[config.mk]
export PLATFORM = ihp-sg13g2
export DESIGN_NAME = debounce_array
export DESIGN_NICKNAME = d
export VERILOG_FILES = /design/src/rtl/debounce_array_pkg.sv /design/src/rtl/debounce_channel.sv /design/src/rtl/debounce_array.sv
export SDC_FILE = /design/constraint.sdc
export NUM_CORES = 1
export LEC_CHECK = 0
export BUFFER_PORTS_ARGS = -buffer_cell sg13g2_buf_2
export CORE_MARGIN = 20
export CORE_UTILIZATION = 45
export DETAILED_ROUTE_END_ITERATION = 12
export PLACE_DENSITY = 0.64
export SLEW_MARGIN = 30
export SYNTH_ARGS = -nofsm -noshare
export SYNTH_HDL_FRONTEND = slang
export SYNTH_SLANG_ARGS = --single-unit
[constraint.sdc]
create_clock -name clk -period 1.6 [get_ports clk]
set_clock_uncertainty 0.1 [all_clocks]
set_input_delay 0.24 -clock clk [delete_from_list [all_inputs] [get_ports clk]]
set_output_delay 0.24 -clock clk [all_outputs]
set_load 0.05 [all_outputs]
[src/rtl/debounce_array_pkg.sv]
// Shared helpers for the debounce_array slice.
// Counter widths are sized so that a range of 0..x-1 always fits, with a floor of one bit.
package debounce_array_pkg;

    function automatic int unsigned cnt_width(input int unsigned x);
        return (x <= 2) ? 1 : $clog2(x);
    endfunction

endpackage

[src/rtl/debounce_channel.sv]
// One debounced bit: synchroniser chain, stability counter and registered out/rise/fall.
// State only advances in cycles where the shared sample tick is high.
module debounce_channel
    import debounce_array_pkg::*;
#(
    parameter int unsigned STABLE      = 4,
    parameter int unsigned SYNC_STAGES = 2,
    parameter logic        INIT        = 1'b0
) (
    input  logic clk,
    input  logic rst,
    input  logic tick,
    input  logic in,
    output logic out,
    output logic rise,
    output logic fall
);

    localparam int unsigned SW = cnt_width(STABLE);
    localparam logic [SW-1:0] STAB_MAX = SW'(STABLE - 1);

    logic [SYNC_STAGES-1:0] sync_q;
    logic                   sync;
    logic [SW-1:0]          stab_q, stab_d;
    logic                   out_q, out_d;
    logic                   rise_q, rise_d;
    logic                   fall_q, fall_d;

    assign sync = sync_q[SYNC_STAGES-1];

    always_comb begin
        stab_d = stab_q;
        out_d  = out_q;
        rise_d = 1'b0;
        fall_d = 1'b0;
        if (tick) begin
            if (sync == out_q) begin
                // Any agreeing sample throws away partial progress toward a change.
                stab_d = '0;
            end else if (stab_q == STAB_MAX) begin
                stab_d = '0;
                out_d  = sync;
                rise_d = sync;
                fall_d = ~sync;
            end else begin
                stab_d = stab_q + SW'(1);
            end
        end
    end

    always_ff @(posedge clk) begin
        if (rst) begin
            sync_q <= {SYNC_STAGES{INIT}};
            stab_q <= '0;
            out_q  <= INIT;
            rise_q <= 1'b0;
            fall_q <= 1'b0;
        end else begin
            sync_q <= {sync_q[SYNC_STAGES-2:0], in};
            stab_q <= stab_d;
            out_q  <= out_d;
            rise_q <= rise_d;
            fall_q <= fall_d;
        end
    end

    assign out  = out_q;
    assign rise = rise_q;
    assign fall = fall_q;

endmodule

[src/rtl/debounce_array.sv]
// Multi-channel debouncer for slow asynchronous pad inputs.
// A single prescaler produces the sample tick shared by every channel.
module debounce_array
    import debounce_array_pkg::*;
#(
    parameter int unsigned          CHANNELS    = 4,
    parameter int unsigned          DIV         = 20,
    parameter int unsigned          STABLE      = 4,
    parameter int unsigned          SYNC_STAGES = 2,
    parameter logic [CHANNELS-1:0]  INIT        = '0
) (
    input  logic                clk,
    input  logic                rst,
    input  logic [CHANNELS-1:0] in,
    output logic [CHANNELS-1:0] out,
    output logic [CHANNELS-1:0] rise,
    output logic [CHANNELS-1:0] fall,
    output logic                tick
);

    localparam int unsigned   CW      = cnt_width(DIV);
    localparam logic [CW-1:0] CNT_MAX = CW'(DIV - 1);

    if (DIV < 1) begin : g_bad_div
        $error("debounce_array: DIV must be >= 1");
    end
    if (STABLE < 1) begin : g_bad_stable
        $error("debounce_array: STABLE must be >= 1");
    end
    if (SYNC_STAGES < 2) begin : g_bad_sync
        $error("debounce_array: SYNC_STAGES must be >= 2");
    end

    logic [CW-1:0] cnt_q, cnt_d;
    logic          tick_q, tick_d;

    always_comb begin
        tick_d = (cnt_q == CNT_MAX);
        cnt_d  = tick_d ? '0 : cnt_q + CW'(1);
    end

    // Tick is registered, so the first one lands DIV cycles after reset release.
    always_ff @(posedge clk) begin
        if (rst) begin
            cnt_q  <= '0;
            tick_q <= 1'b0;
        end else begin
            cnt_q  <= cnt_d;
            tick_q <= tick_d;
        end
    end

    assign tick = tick_q;

    for (genvar i = 0; i < CHANNELS; i++) begin : g_ch
        debounce_channel #(
            .STABLE      (STABLE),
            .SYNC_STAGES (SYNC_STAGES),
            .INIT        (INIT[i])
        ) u_ch (
            .clk  (clk),
            .rst  (rst),
            .tick (tick_q),
            .in   (in[i]),
            .out  (out[i]),
            .rise (rise[i]),
            .fall (fall[i])
        );
    end

endmodule
; Word level (Yosys, flattened, before mapping)
; Cells that the tools add are included.
; Widths: inputs -> output; s select.
[op_classes]
n_addsub = 5
n_eq_ne = 9
muxes = 8
bitwise_logic = 13
reduce_logical = 9
[ops]
columns = operator, count
row1 = $mux 2, 8
row2 = $reduce_or 4->1, 4
row3 = $not 1->1, 13
row4 = $reduce_and 3->1, 4
row5 = $add 2x1->2 const B, 4
row6 = $eq 2x2->1 const B, 4
row7 = $add 5x1->5 const B, 1
row8 = $eq 5x5->1 const B, 1
row9 = $eq 1x1->1, 4
row10 = $reduce_or 2->1, 1
[totals]
reg_bits = 34
out_inout_bits = 13

; Longest topological paths before layout
; Gate-level depths: netlist of the first run.
[depth]
word_depth = 3
ltp_mapped = 5
ltp_nobuf = 3

; Cells and area by module
; A second synthesis of the first run with hierarchy kept.
[unflattened]
hier_cells = 136
hier_area_um2 = 2634.4
[modules_own_cells]
columns = mod, instances, cells_per_inst, area_each_um2
row1 = debounce_channel, 4, 27, 531.6
row2 = debounce_array, 1, 28, 508.0

; Worst setup path before layout of the first run
; No wires, ideal clock.
[synth_timing]
path_kind = reg-to-reg
from = register tick_q (netlist: tick)
to = register g_ch[0].u_ch.out_q
setup_time_ps = 125
t_arrival_ps = 789
path_slack_ps = 586
stages_incl_launch_ff = 5
period_less_slack_ps = 1014
path_cell_list = dfrbpq_1 -> buf_8 -> nand3_1 -> mux2_1 -> nor2_2
[synth_via]
elab_chain_len = 1
[synth_rtl]
columns = item, line
row1 = "start, declared", debounce_array.sv:35  ; logic tick_q, tick_d;
row2 = "start signal, assigned", debounce_array.sv:49  ; tick_q <= tick_d;
row3 = $reduce_and 3->1 (no line), -
row4 = "end signal, assigned", debounce_channel.sv:61  ; out_q <= out_d;
row5 = "end, declared", debounce_channel.sv:25  ; logic out_q, out_d;
; Every way passes these cells.
; A chain may end at the register's enable or synchronous reset.

; Worst setup path in the final report of the first run
[layout_timing]
from = register tick_q (netlist: tick)
to = register g_ch[1].u_ch.out_q
[layout_via]
elab_chain_len = 1
[layout_rtl]
columns = item, line
row1 = $reduce_and 3->1 (no line), -
row2 = "end signal, assigned", debounce_channel.sv:61
row3 = "end, declared", debounce_channel.sv:25
; Every way passes these cells.

==> metrics.md, run 1 <==
| Metric | Value |
|---|---|
| Synth warnings | 1 |
| Post-CTS Hold Buffers | 0 |
| Pins over their fanout limit | 0 |
| Setup TNS | 0 ps |
| Synth Area per Inst | 18.68 um^2 |
| Detailed Routing Iterations Pass 1 | 4 |
| Initial antenna violation count | 0 |
| Area share of the largest cell type after synthesis | 61.49% |
| Mapped Area | 2709 um^2 |
| DP Worst Slack | 547.2 ps |
| Leak Pwr | 161.0 nW |
| Clock buffer depth | 2 |
| Most frequent cells in the layout | dfrbpq_1 (34), tiehi (34), inv_1 (19) |
| Synth Instances | 145 |
| Routed Metal4 length | 77 um |
| Crit path buf inv count | 1 |
| # setup viols final | 0 |
| Hold Path Class | input port to flip-flop |
| Min cycle time layout | 1070 ps |
| PostCTS Resize Cnt | 0 |
| Metal2 wire length | 2035 um |
| Total track usage | 3.801% |
| Core area | 5550 um^2 |
| MaxCap Viol Count | 0 |
| CP max stage delay | 250 ps |
| CTS Buf Count | 9 |
| Worst Tran Pin Value | 173.7 ps |
| GRT overflow | 0 |
| Relative slew slack | 93.07% |
| Crit Path Class | flip-flop to flip-flop |
| CP Capture Type | flip-flop |
| Startpoint types | flip-flop |
| Postcts setup bufs | 0 |
| Hold Worst Slack | 70.07 ps |
| Top Ports | 19 |
| Post-DR vias/cell | 4.751 |
| Fraction of layout cells with a size suffix above 1 | 15.42% |
| Slew Limit Fails | 0 |
| # DRC | 0 |
| Tot Pwr | 1.624 mW |
| Initial Utilization | 48.81% |
| Yosys top cell by area | dfrbpq_1 |
| Number of library cell types mapped by synthesis | 23 |
| Vias | 955 |
| Global-route wire length before repair | 5716 um |
| Die Y | 117.6 um |
| CP required | 1600 ps |
| Final #Nets | 203 |
| Period utilization | 66.87% |
| Synthesis-to-finish area growth | 17.21% |
| CP cell instances | buf_1 -> nand3_1 -> mux2_1 -> nor2_2 |
| Worst path slowest cell | dfrbpq_1 |
| CTS clock-pin slew for the worst setup and hold paths | 40 ps |
| HPWL Detailed | 2618 um |
| Die Width | 117.6 um |
| DR WL/cell | 17.01 um |
| Area contributors post-synth | dfrbpq_1 (61%), nor4_1 (4.8%), nor2b_1 (4.7%), buf_1 (3.8%), a21oi_1 (2.7%) |
| Register area share after synthesis | 61.49% |
| Diode count | 0 |
| Final Hold Fails | 0 |
| CTS sink cnt | 34 |
| Status | completed |
| CP top delay family | flip-flops |
| Final RePlAce weighted congestion | 0.4818 |
| Drt total wl | 3420 um |
| Iteration-0 DRC count of the detailed router | 51 |
| TritonCTS clock tree | done |
| Peak supply drop | 2295 uV |
| Power Density | 511.5 nW/um^2 |
| Pin count of the biggest net entering global routing | 9 |
| Routed Antenna Nets | 0 |
| Cell Rows | 19 |
| WL Metal3 | 1306 um |
| Clock root buffer | buf_4 |
| Critical Path AT | 1070 ps |
| # Taps | 0 |
| Vias in the first global route | 994 |
| Clock latency on the worst-skew pair | 220 ps |
| H-tree depth | 3 |
| F_max | 934.7 MHz |
| Seq cells post-synth | 34 |
| RSZ-0062 raised after global routing | false |
| Worst setup margin | 530.1 ps |
| Critical path fanouts, max | 8 |
| Die ar. | 13,830 um^2 |
| # port buffers | 18 |
[flip-flops by register name, summed over array words and instances, names as in the netlist]
name,count
g_ch.u_ch.stab_q,8
g_ch.u_ch.fall,4
g_ch.u_ch.sync_q,8
tick,1
g_ch.u_ch.rise,4
g_ch.u_ch.out,4
cnt_q,5
[layer usage]
metal / track usage, % / vias up / part of all wire [%]
Metal5: 0 / - / 0
Metal4: 0 / 2 / 2.3
Metal3: 5.232 / 16 / 38
Metal2: 10.68 / 378 / 60
Metal1: - / 559 / -
[kinds of logic (layout without fill, tap and decap cells)]
| logic type | Yosys count | in the layout | share of synthesized area, % |
|---|---|---|---|
| muxes | 4 | 4 | 2.679 |
| other | 1 | 34 | 0.2679 |
| xor gates and xnor gates | 6 | 6 | 3.215 |
| buffers and inverters | 31 | 54 | 8.439 |
| AOI/OAI and AO/OA | 12 | 12 | 4.019 |
| and+or+nand+nor | 57 | 57 | 19.89 |
| DFF | 34 | 34 | 61.49 |
[final timing paths]
kind / start / to / slack (ps) / depth (start not counted)
setup / recovery: tick / g_ch[1].u_ch.out / 530 / 4
setup reg to reg: tick / g_ch[1].u_ch.out / 530 / 4
hold / removal: in[2] / g_ch[2].u_ch.sync_q[0] / 70 / 2
hold reg to reg: g_ch[1].u_ch.sync_q[0] / g_ch[1].u_ch.sync_q[1] / 160 / 1
[cell type report]
cell class | count | area [um^2]
Multi-Input combinational cell | 79 | 807.4
Fill cell | 303 | 2375
Clock buffer | 9 | 130.6
Tie cell | 34 | 246.8
Timing Repair Buffer | 26 | 221.4
Clock inverter | 6 | 32.66
Sequential cell | 34 | 1666
Inverter | 13 | 70.76
[synthesized netlist by cell type]
| cell | number |
|---|---|
| buf_2 | 2 |
| nor2_1 | 5 |
| xnor2_1 | 3 |
| dfrbpq_1 | 34 |
| nand3b_1 | 2 |
| nor2b_1 | 14 |
| nor4_1 | 12 |
| nand2b_1 | 5 |
| nor2_2 | 4 |
| inv_1 | 13 |
| nand3_1 | 5 |
| and2_1 | 3 |
| buf_1 | 14 |
| a21oi_1 | 8 |
| xor2_1 | 3 |
| buf_4 | 1 |
| o21ai_1 | 4 |
| nand2_1 | 5 |
| or3_1 | 1 |
| nor3_1 | 1 |
| mux2_1 | 4 |
| buf_8 | 1 |
| tiehi | 1 |
[through the flow]
stage,cells,util [%],cell area [um^2]
floorplan,178,-,2948
global placement,186,54.27,3012
detailed placement,186,54.27,3012
CTS,201,57.21,3175
global route,201,57.21,3175
finish,201,57.21,3175
[power breakdown]
group,internal (mW),switching [mW]
combinational,0.0148,0.0237
clock,0.217,0.198
sequential,1.16,0.00668
total,1.40,0.228
(Power assumes the default switching activity.)
==> inputs of run 2 (changes only) <==
- PLACE_DENSITY: 0.64 -> 0.67
- clock period: 1.6 -> 0.9 ns (I/O delays scaled with it)
==> metrics.md, run 2 (synthesis gave the netlist of run 1 again) <==
| Metric | Value |
|---|---|
| Power Density | 869.4 nW/um^2 |
| Top Ports | 19 |
| Sw Ratio | 14.39% |
| Die Width | 117.6 um |
| Sequential power share | 71.1% |
| Post-route cell area | 3366 um^2 |
| Crit path buf inv count | 0 |
| Vias in the first global route | 1,039 |
| Clock latency on the worst-skew pair | 220 ps |
| Final #Nets | 210 |
| Commonest non-fill, non-tap cell in the layout | tiehi |
| Pins over their fanout limit | 0 |
| Min cycle time layout | 868.3 ps |
| CTS clock-pin slew for the worst setup and hold paths | 40 ps |
| Comb pwr share | 2.8% |
| HPWL Detailed | 2723 um |
| Worst path slowest cell | dfrbpq_2 |
| TritonCTS clock tree | done |
| Pin count of the biggest net entering global routing | 9 |
| Initial antenna violation count | 0 |
| MaxCap Viol Count | 0 |
| Final Hold Fails | 0 |
| F_max | 1152 MHz |
| CTS Buf Count | 9 |
| Routed Antenna Nets | 0 |
| Clk network pwr share | 26.0% |
| Detailed Routing Iterations Pass 1 | 4 |
| Die ar. | 13,830 um^2 |
| Internal power | 2.505 mW |
| Core area | 5550 um^2 |
| Clock root buffer | buf_4 |
| Hold Path Class | input port to flip-flop |
| Top Registers | g_ch.u_ch.stab_q x8, g_ch.u_ch.sync_q x8, cnt_q x5 |
| Cell Rows | 19 |
| Global-route wire length before repair | 6026 um |
| CP max stage delay | 230 ps |
| Relative slew slack | 92.65% |
| Slew Limit Fails | 0 |
| Tot Pwr | 2.926 mW |
| RSZ-0062 raised after global routing | true |
| Status | completed |
| Critical Path AT | 870 ps |
| Vias | 1,002 |
| GRT overflow | 0 |
| DR WL/cell | 17.76 um |
| Peak supply drop | 10,950 uV |
| Fraction of layout cells with a size suffix above 1 | 18.18% |
| Most frequent cells in the layout | tiehi (34), dfrbpq_1 (32), inv_1 (18) |
| CP cell instances | nand3_1 -> mux2_1 -> nor2_2 |
| Critical path fanouts, max | 7 |
| # setup viols final | 0 |
| Diode count | 0 |
| Final RePlAce weighted congestion | 0.4833 |
| P_sw | 0.4212 mW |
| # DRC | 0 |
| Worst Tran Pin Value | 184.4 ps |
| CP top delay family | flip-flops |
| Setup TNS | 0 ps |
| Clock buffer depth | 2 |
| CP required | 910 ps |
| Post-DR vias/cell | 4.794 |
| # port buffers | 18 |
| Worst setup margin | 31.71 ps |
| Crit Path Class | flip-flop to flip-flop |
| DP Worst Slack | 32.90 ps |
| CTS sink cnt | 34 |
| # Taps | 0 |
| Drt total wl | 3711 um |
| Startpoint types | flip-flop |
| Period utilization | 96.48% |
| DP Area | 3021 um^2 |
| Leak Pwr | 152.3 nW |
| Die Y | 117.6 um |
| CP Capture Type | flip-flop |
| H-tree depth | 3 |
| Synthesis-to-finish area growth | 24.25% |
| Total track usage | 4.111% |
| Iteration-0 DRC count of the detailed router | 46 |
| Initial Utilization | 48.81% |
[run 2: cell count changes in the layout (fill, tap and decap cells not counted), sizes merged]
cell         change
buf              +3
dlygate4sd3      +5
[run 2: worst paths after layout]
path,from,endpoint,slack (ps),cells past startpoint
setup reg to reg,tick,g_ch[0].u_ch.out,30,3
setup / recovery,tick,g_ch[0].u_ch.out,30,3
hold / removal,rst,cnt_q[2],80,3
hold reg to reg,g_ch[0].u_ch.sync_q[0],g_ch[0].u_ch.sync_q[1],160,1
[run 2: worst reg2reg max path, delay by kind of cell (launching register included)]
family           cells  stage delay (ps)
flip-flops           1              230
AND/OR/NAND/NOR      2              230
multiplexers         1              190
[run 2: layout make-up]
cell class / instances / area (um^2)
fillers: 297 / 2185
flip-flops and latches: 34 / 1669
multi-input cells: 79 / 829.2
repair buffers: 33 / 377.4
tie cells: 34 / 246.8
clock buffers: 10 / 137.9
inverters: 13 / 72.58
clock inverters: 6 / 32.66
[run 2: routing by layer]
layer / up-vias / track usage, % / wire, um
Metal1: 582 / - / -
Metal2: 416 / 12.05 / 2348
Metal3: 4 / 5.284 / 1340
Metal4: 0 / 0 / 21
Metal5: - / 0 / 0
[run 2: timing repair]
action                                  CTS  global route
gates cloned                              0             0
hold buffers                              5             0
endpoints found under the setup margin    1             8
setup buffers                             0             1
pin swaps                                 0             3
hold endpoints to repair                  8             0
resized for setup                         5             6
[run 2: through the flow]
step	hold slack, ps	util [%]	cells
3_3_place_gp	147.1	54.43	187
3_5_place_dp	151.9	54.43	187
4_1_cts	84.54	59.56	208
5_1_grt	84.90	60.64	209
6_report	81.60	60.64	209
2_1_floorplan	125.1	-	178
[run 2: power groups by stage]
stage / Combinational, mW / Sequential (mW) / Clock (mW)
2_1_floorplan: 0.0513 / 2.10 / 0
3_5_place_dp: 0.0669 / 2.10 / 0
3_3_place_gp: 0.0641 / 2.10 / 0
5_1_grt: 0.0950 / 2.08 / 0.851
4_1_cts: 0.0807 / 2.08 / 0.790
6_report: 0.0833 / 2.08 / 0.762
==> inputs of run 3 (changes only) <==
- ABC_AREA: not set -> 1
- SLEW_MARGIN: 30 -> not set
==> metrics.md, run 3 <==
| Metric | Value |
|---|---|
| Status | completed |
| Relative slew slack | 94.80% |
| Top Layer Used | Metal4 |
| Leak Pwr | 154.0 nW |
| Drt total wl | 3619 um |
| Area of the multi-input gates | 811.0 um^2 |
| Die Width | 117.4 um |
| Filler instances | 286 |
| Peak supply drop | 3953 uV |
| CTS Buf Count | 9 |
| HPWL Detailed | 2821 um |
| Synth Area per Inst | 17.60 um^2 |
| Initial Utilization | 48.82% |
| Crit Path Class | flip-flop to flip-flop |
| Initial antenna violation count | 0 |
| Register area share after synthesis | 61.86% |
| Min cycle time layout | 868.2 ps |
| Core area | 5516 um^2 |
| RSZ-0062 raised after global routing | true |
| GRT overflow | 0 |
| Pin count of the biggest net entering global routing | 9 |
| Synth Instances | 153 |
| Commonest non-fill, non-tap cell in the layout | tiehi |
| Worst hold endpoint | g_ch[3].u_ch.fall |
| Final RePlAce weighted congestion | 0.4796 |
| Most common cell in the netlist | dfrbpq_1 |
| Clock buffer depth | 2 |
| Mapped Area | 2693 um^2 |
| Vias | 1,002 |
| TritonCTS clock tree | done |
| Top Ports | 19 |
| F_max | 1152 MHz |
| CTS sink cnt | 34 |
| R2R cell count | 6 |
| Reg2reg start | tick |
| Setup slack, reg-to-reg | 30 ps |
| Number of library cell types mapped by synthesis | 21 |
| Die ar. | 13,770 um^2 |
| Worst Tran Pin Value | 130.5 ps |
| # DRC | 0 |
| Total track usage | 3.868% |
| Synth warnings | 1 |
| Diode count | 0 |
| Reg2reg end | g_ch[0].u_ch.out |
| Clock latency on the worst-skew pair | 220 ps |
| Detailed Routing Iterations Pass 1 | 4 |
| Commonest cells post-synth | dfrbpq_1 (34), nand2_1 (20), inv_1 (17), nor2_1 (15), buf_1 (12) |
| CTS clock-pin slew for the worst setup and hold paths | 40 ps |
| Fraction of layout cells with a size suffix above 1 | 20.55% |
| Post-route core utilization | 60.33% |
| Synthesis-to-finish area growth | 23.58% |
| Hold path depth | 3 |
| Pins over their fanout limit | 0 |
| Most frequent cells in the layout | tiehi (34), dfrbpq_1 (33), inv_1 (22) |
| CP Capture Type | flip-flop |
| Final Hold Fails | 0 |
| Metal2 wire length | 2231 um |
| Global-route wire length before repair | 5695 um |
| Period utilization | 96.47% |
| Critical path fanouts, max | 6 |
| Clock root buffer | buf_4 |
| Ys flop type | dfrbpq_1 |
| Hold Path Class | input port to flip-flop |
| FF+latch area | 1667 um^2 |
| MaxCap Viol Count | 0 |
| Top Registers | g_ch.u_ch.stab_q x8, g_ch.u_ch.sync_q x8, cnt_q x5 |
| WL Metal3 | 1338 um |
| Post-route cell area | 3328 um^2 |
| Iteration-0 DRC count of the detailed router | 29 |
| Post-DR vias/cell | 4.575 |
| Seq cells post-synth | 34 |
| DR WL/cell | 16.53 um |
| Die Y | 117.4 um |
| CP required | 900 ps |
| H-tree depth | 3 |
| Power Density | 873.1 nW/um^2 |
| Area contributors post-synth | dfrbpq_1 (62%), nand2_1 (5.4%), nor2_1 (4.0%), inv_1 (3.4%), buf_1 (3.2%) |
| Slew Limit Fails | 0 |
| HP Start | rst |
| Area share of the largest cell type after synthesis | 61.86% |
| # setup viols final | 0 |
| Routed Antenna Nets | 0 |
| # Taps | 0 |
| Yosys top cell by area | dfrbpq_1 |
| Routed Metal4 length | 48 um |
| # port buffers | 18 |
| Startpoint types | flip-flop |
| Critical Path AT | 870 ps |
| Vias in the first global route | 1,009 |
| DP Area | 3063 um^2 |
| Cell Rows | 19 |
| Final #Nets | 221 |
-- run 3: cell count changes after synthesis, moves of 4 or more --
| cell | delta |
|---|---|
| a21oi_1 | -4 |
| inv_1 | +4 |
| mux2_1 | -4 |
| nand2_1 | +15 |
| nand2_2 | +5 |
| nand4_1 | +4 |
| nor2_1 | +10 |
| nor2b_1 | -5 |
| nor3_1 | +8 |
| nor4_1 | -12 |
-- run 3: worst max-delay path by stage --
stage	startpoint	endpoint	slack (ps)	cells past startpoint
CTS	tick	g_ch[0].u_ch.fall	30	5
detailed placement	tick	g_ch[0].u_ch.fall	50	5
floorplan	tick	g_ch[0].u_ch.out	30	5
global placement	tick	g_ch[0].u_ch.fall	80	5
finish	tick	g_ch[0].u_ch.out	30	6
global route	tick	g_ch[0].u_ch.out	-10	6
-- run 3: through the flow --
step	TNS, ps	hold slack (ps)	std cells	total power, mW	setup slack (ps)
final	0	86.03	219	2.905	31.76
after global routing	-16.50	88.02	219	3.007	-12.12
after CTS	0	75.17	216	2.931	34.58
after detailed placement	0	148.7	197	2.175	50.73
after global placement	0	147.3	197	2.171	75.91
after floorplan	0	125.1	186	2.147	29.65
-- run 3: cell families (layout without fill, tap and decap cells) --
logic type             Yosys count  in the layout  share of synthesized area, %
AO/OA/AOI/OAI                    5              5                         1.685
XOR/XNOR                         9              9                         4.852
buffers and inverters           32             65                         8.221
flip-flops                      34             34                         61.86
other                            1             34                        0.2695
AND/OR/NAND/NOR                 72             72                         23.11
-- run 3: layer usage --
metal | track usage, % | vias to the layer above
Metal5 | 0 | -
Metal4 | 0 | 0
Metal3 | 5.567 | 17
Metal2 | 10.55 | 403
Metal1 | - | 582
-- run 3: what timing repair did --
item                                    4_1_cts  5_1_grt
setup buffers                                 0        3
hold buffers                                  4        0
gates resized for setup                       0        3
endpoints found under the setup margin        0        8
hold endpoints to repair                      4        0
-- run 3: area by class of cell --
| class | count | area share, % |
|---|---|---|
| inverters | 17 | 2.835 |
| repair buffers | 33 | 10.36 |
| tie cells | 34 | 7.415 |
| clock buffers | 9 | 3.926 |
| multi-input cells | 86 | 24.37 |
| flip-flops and latches | 34 | 50.11 |
| clock inverters | 6 | 0.9815 |
-- run 3: critical path: stages, from the launching register on --
cell      delay (ps)
dfrbpq_2         210
buf_8             90
nand2_2           70
nor2_2            80
nand2_1           90
nand2_1           50
nand2_1           60
-- run 3: power breakdown --
group	switching, mW	internal, mW
Combinational	0.0458	0.0411
Sequential	0.0100	2.07
Clock	0.355	0.386
Total	0.411	2.49
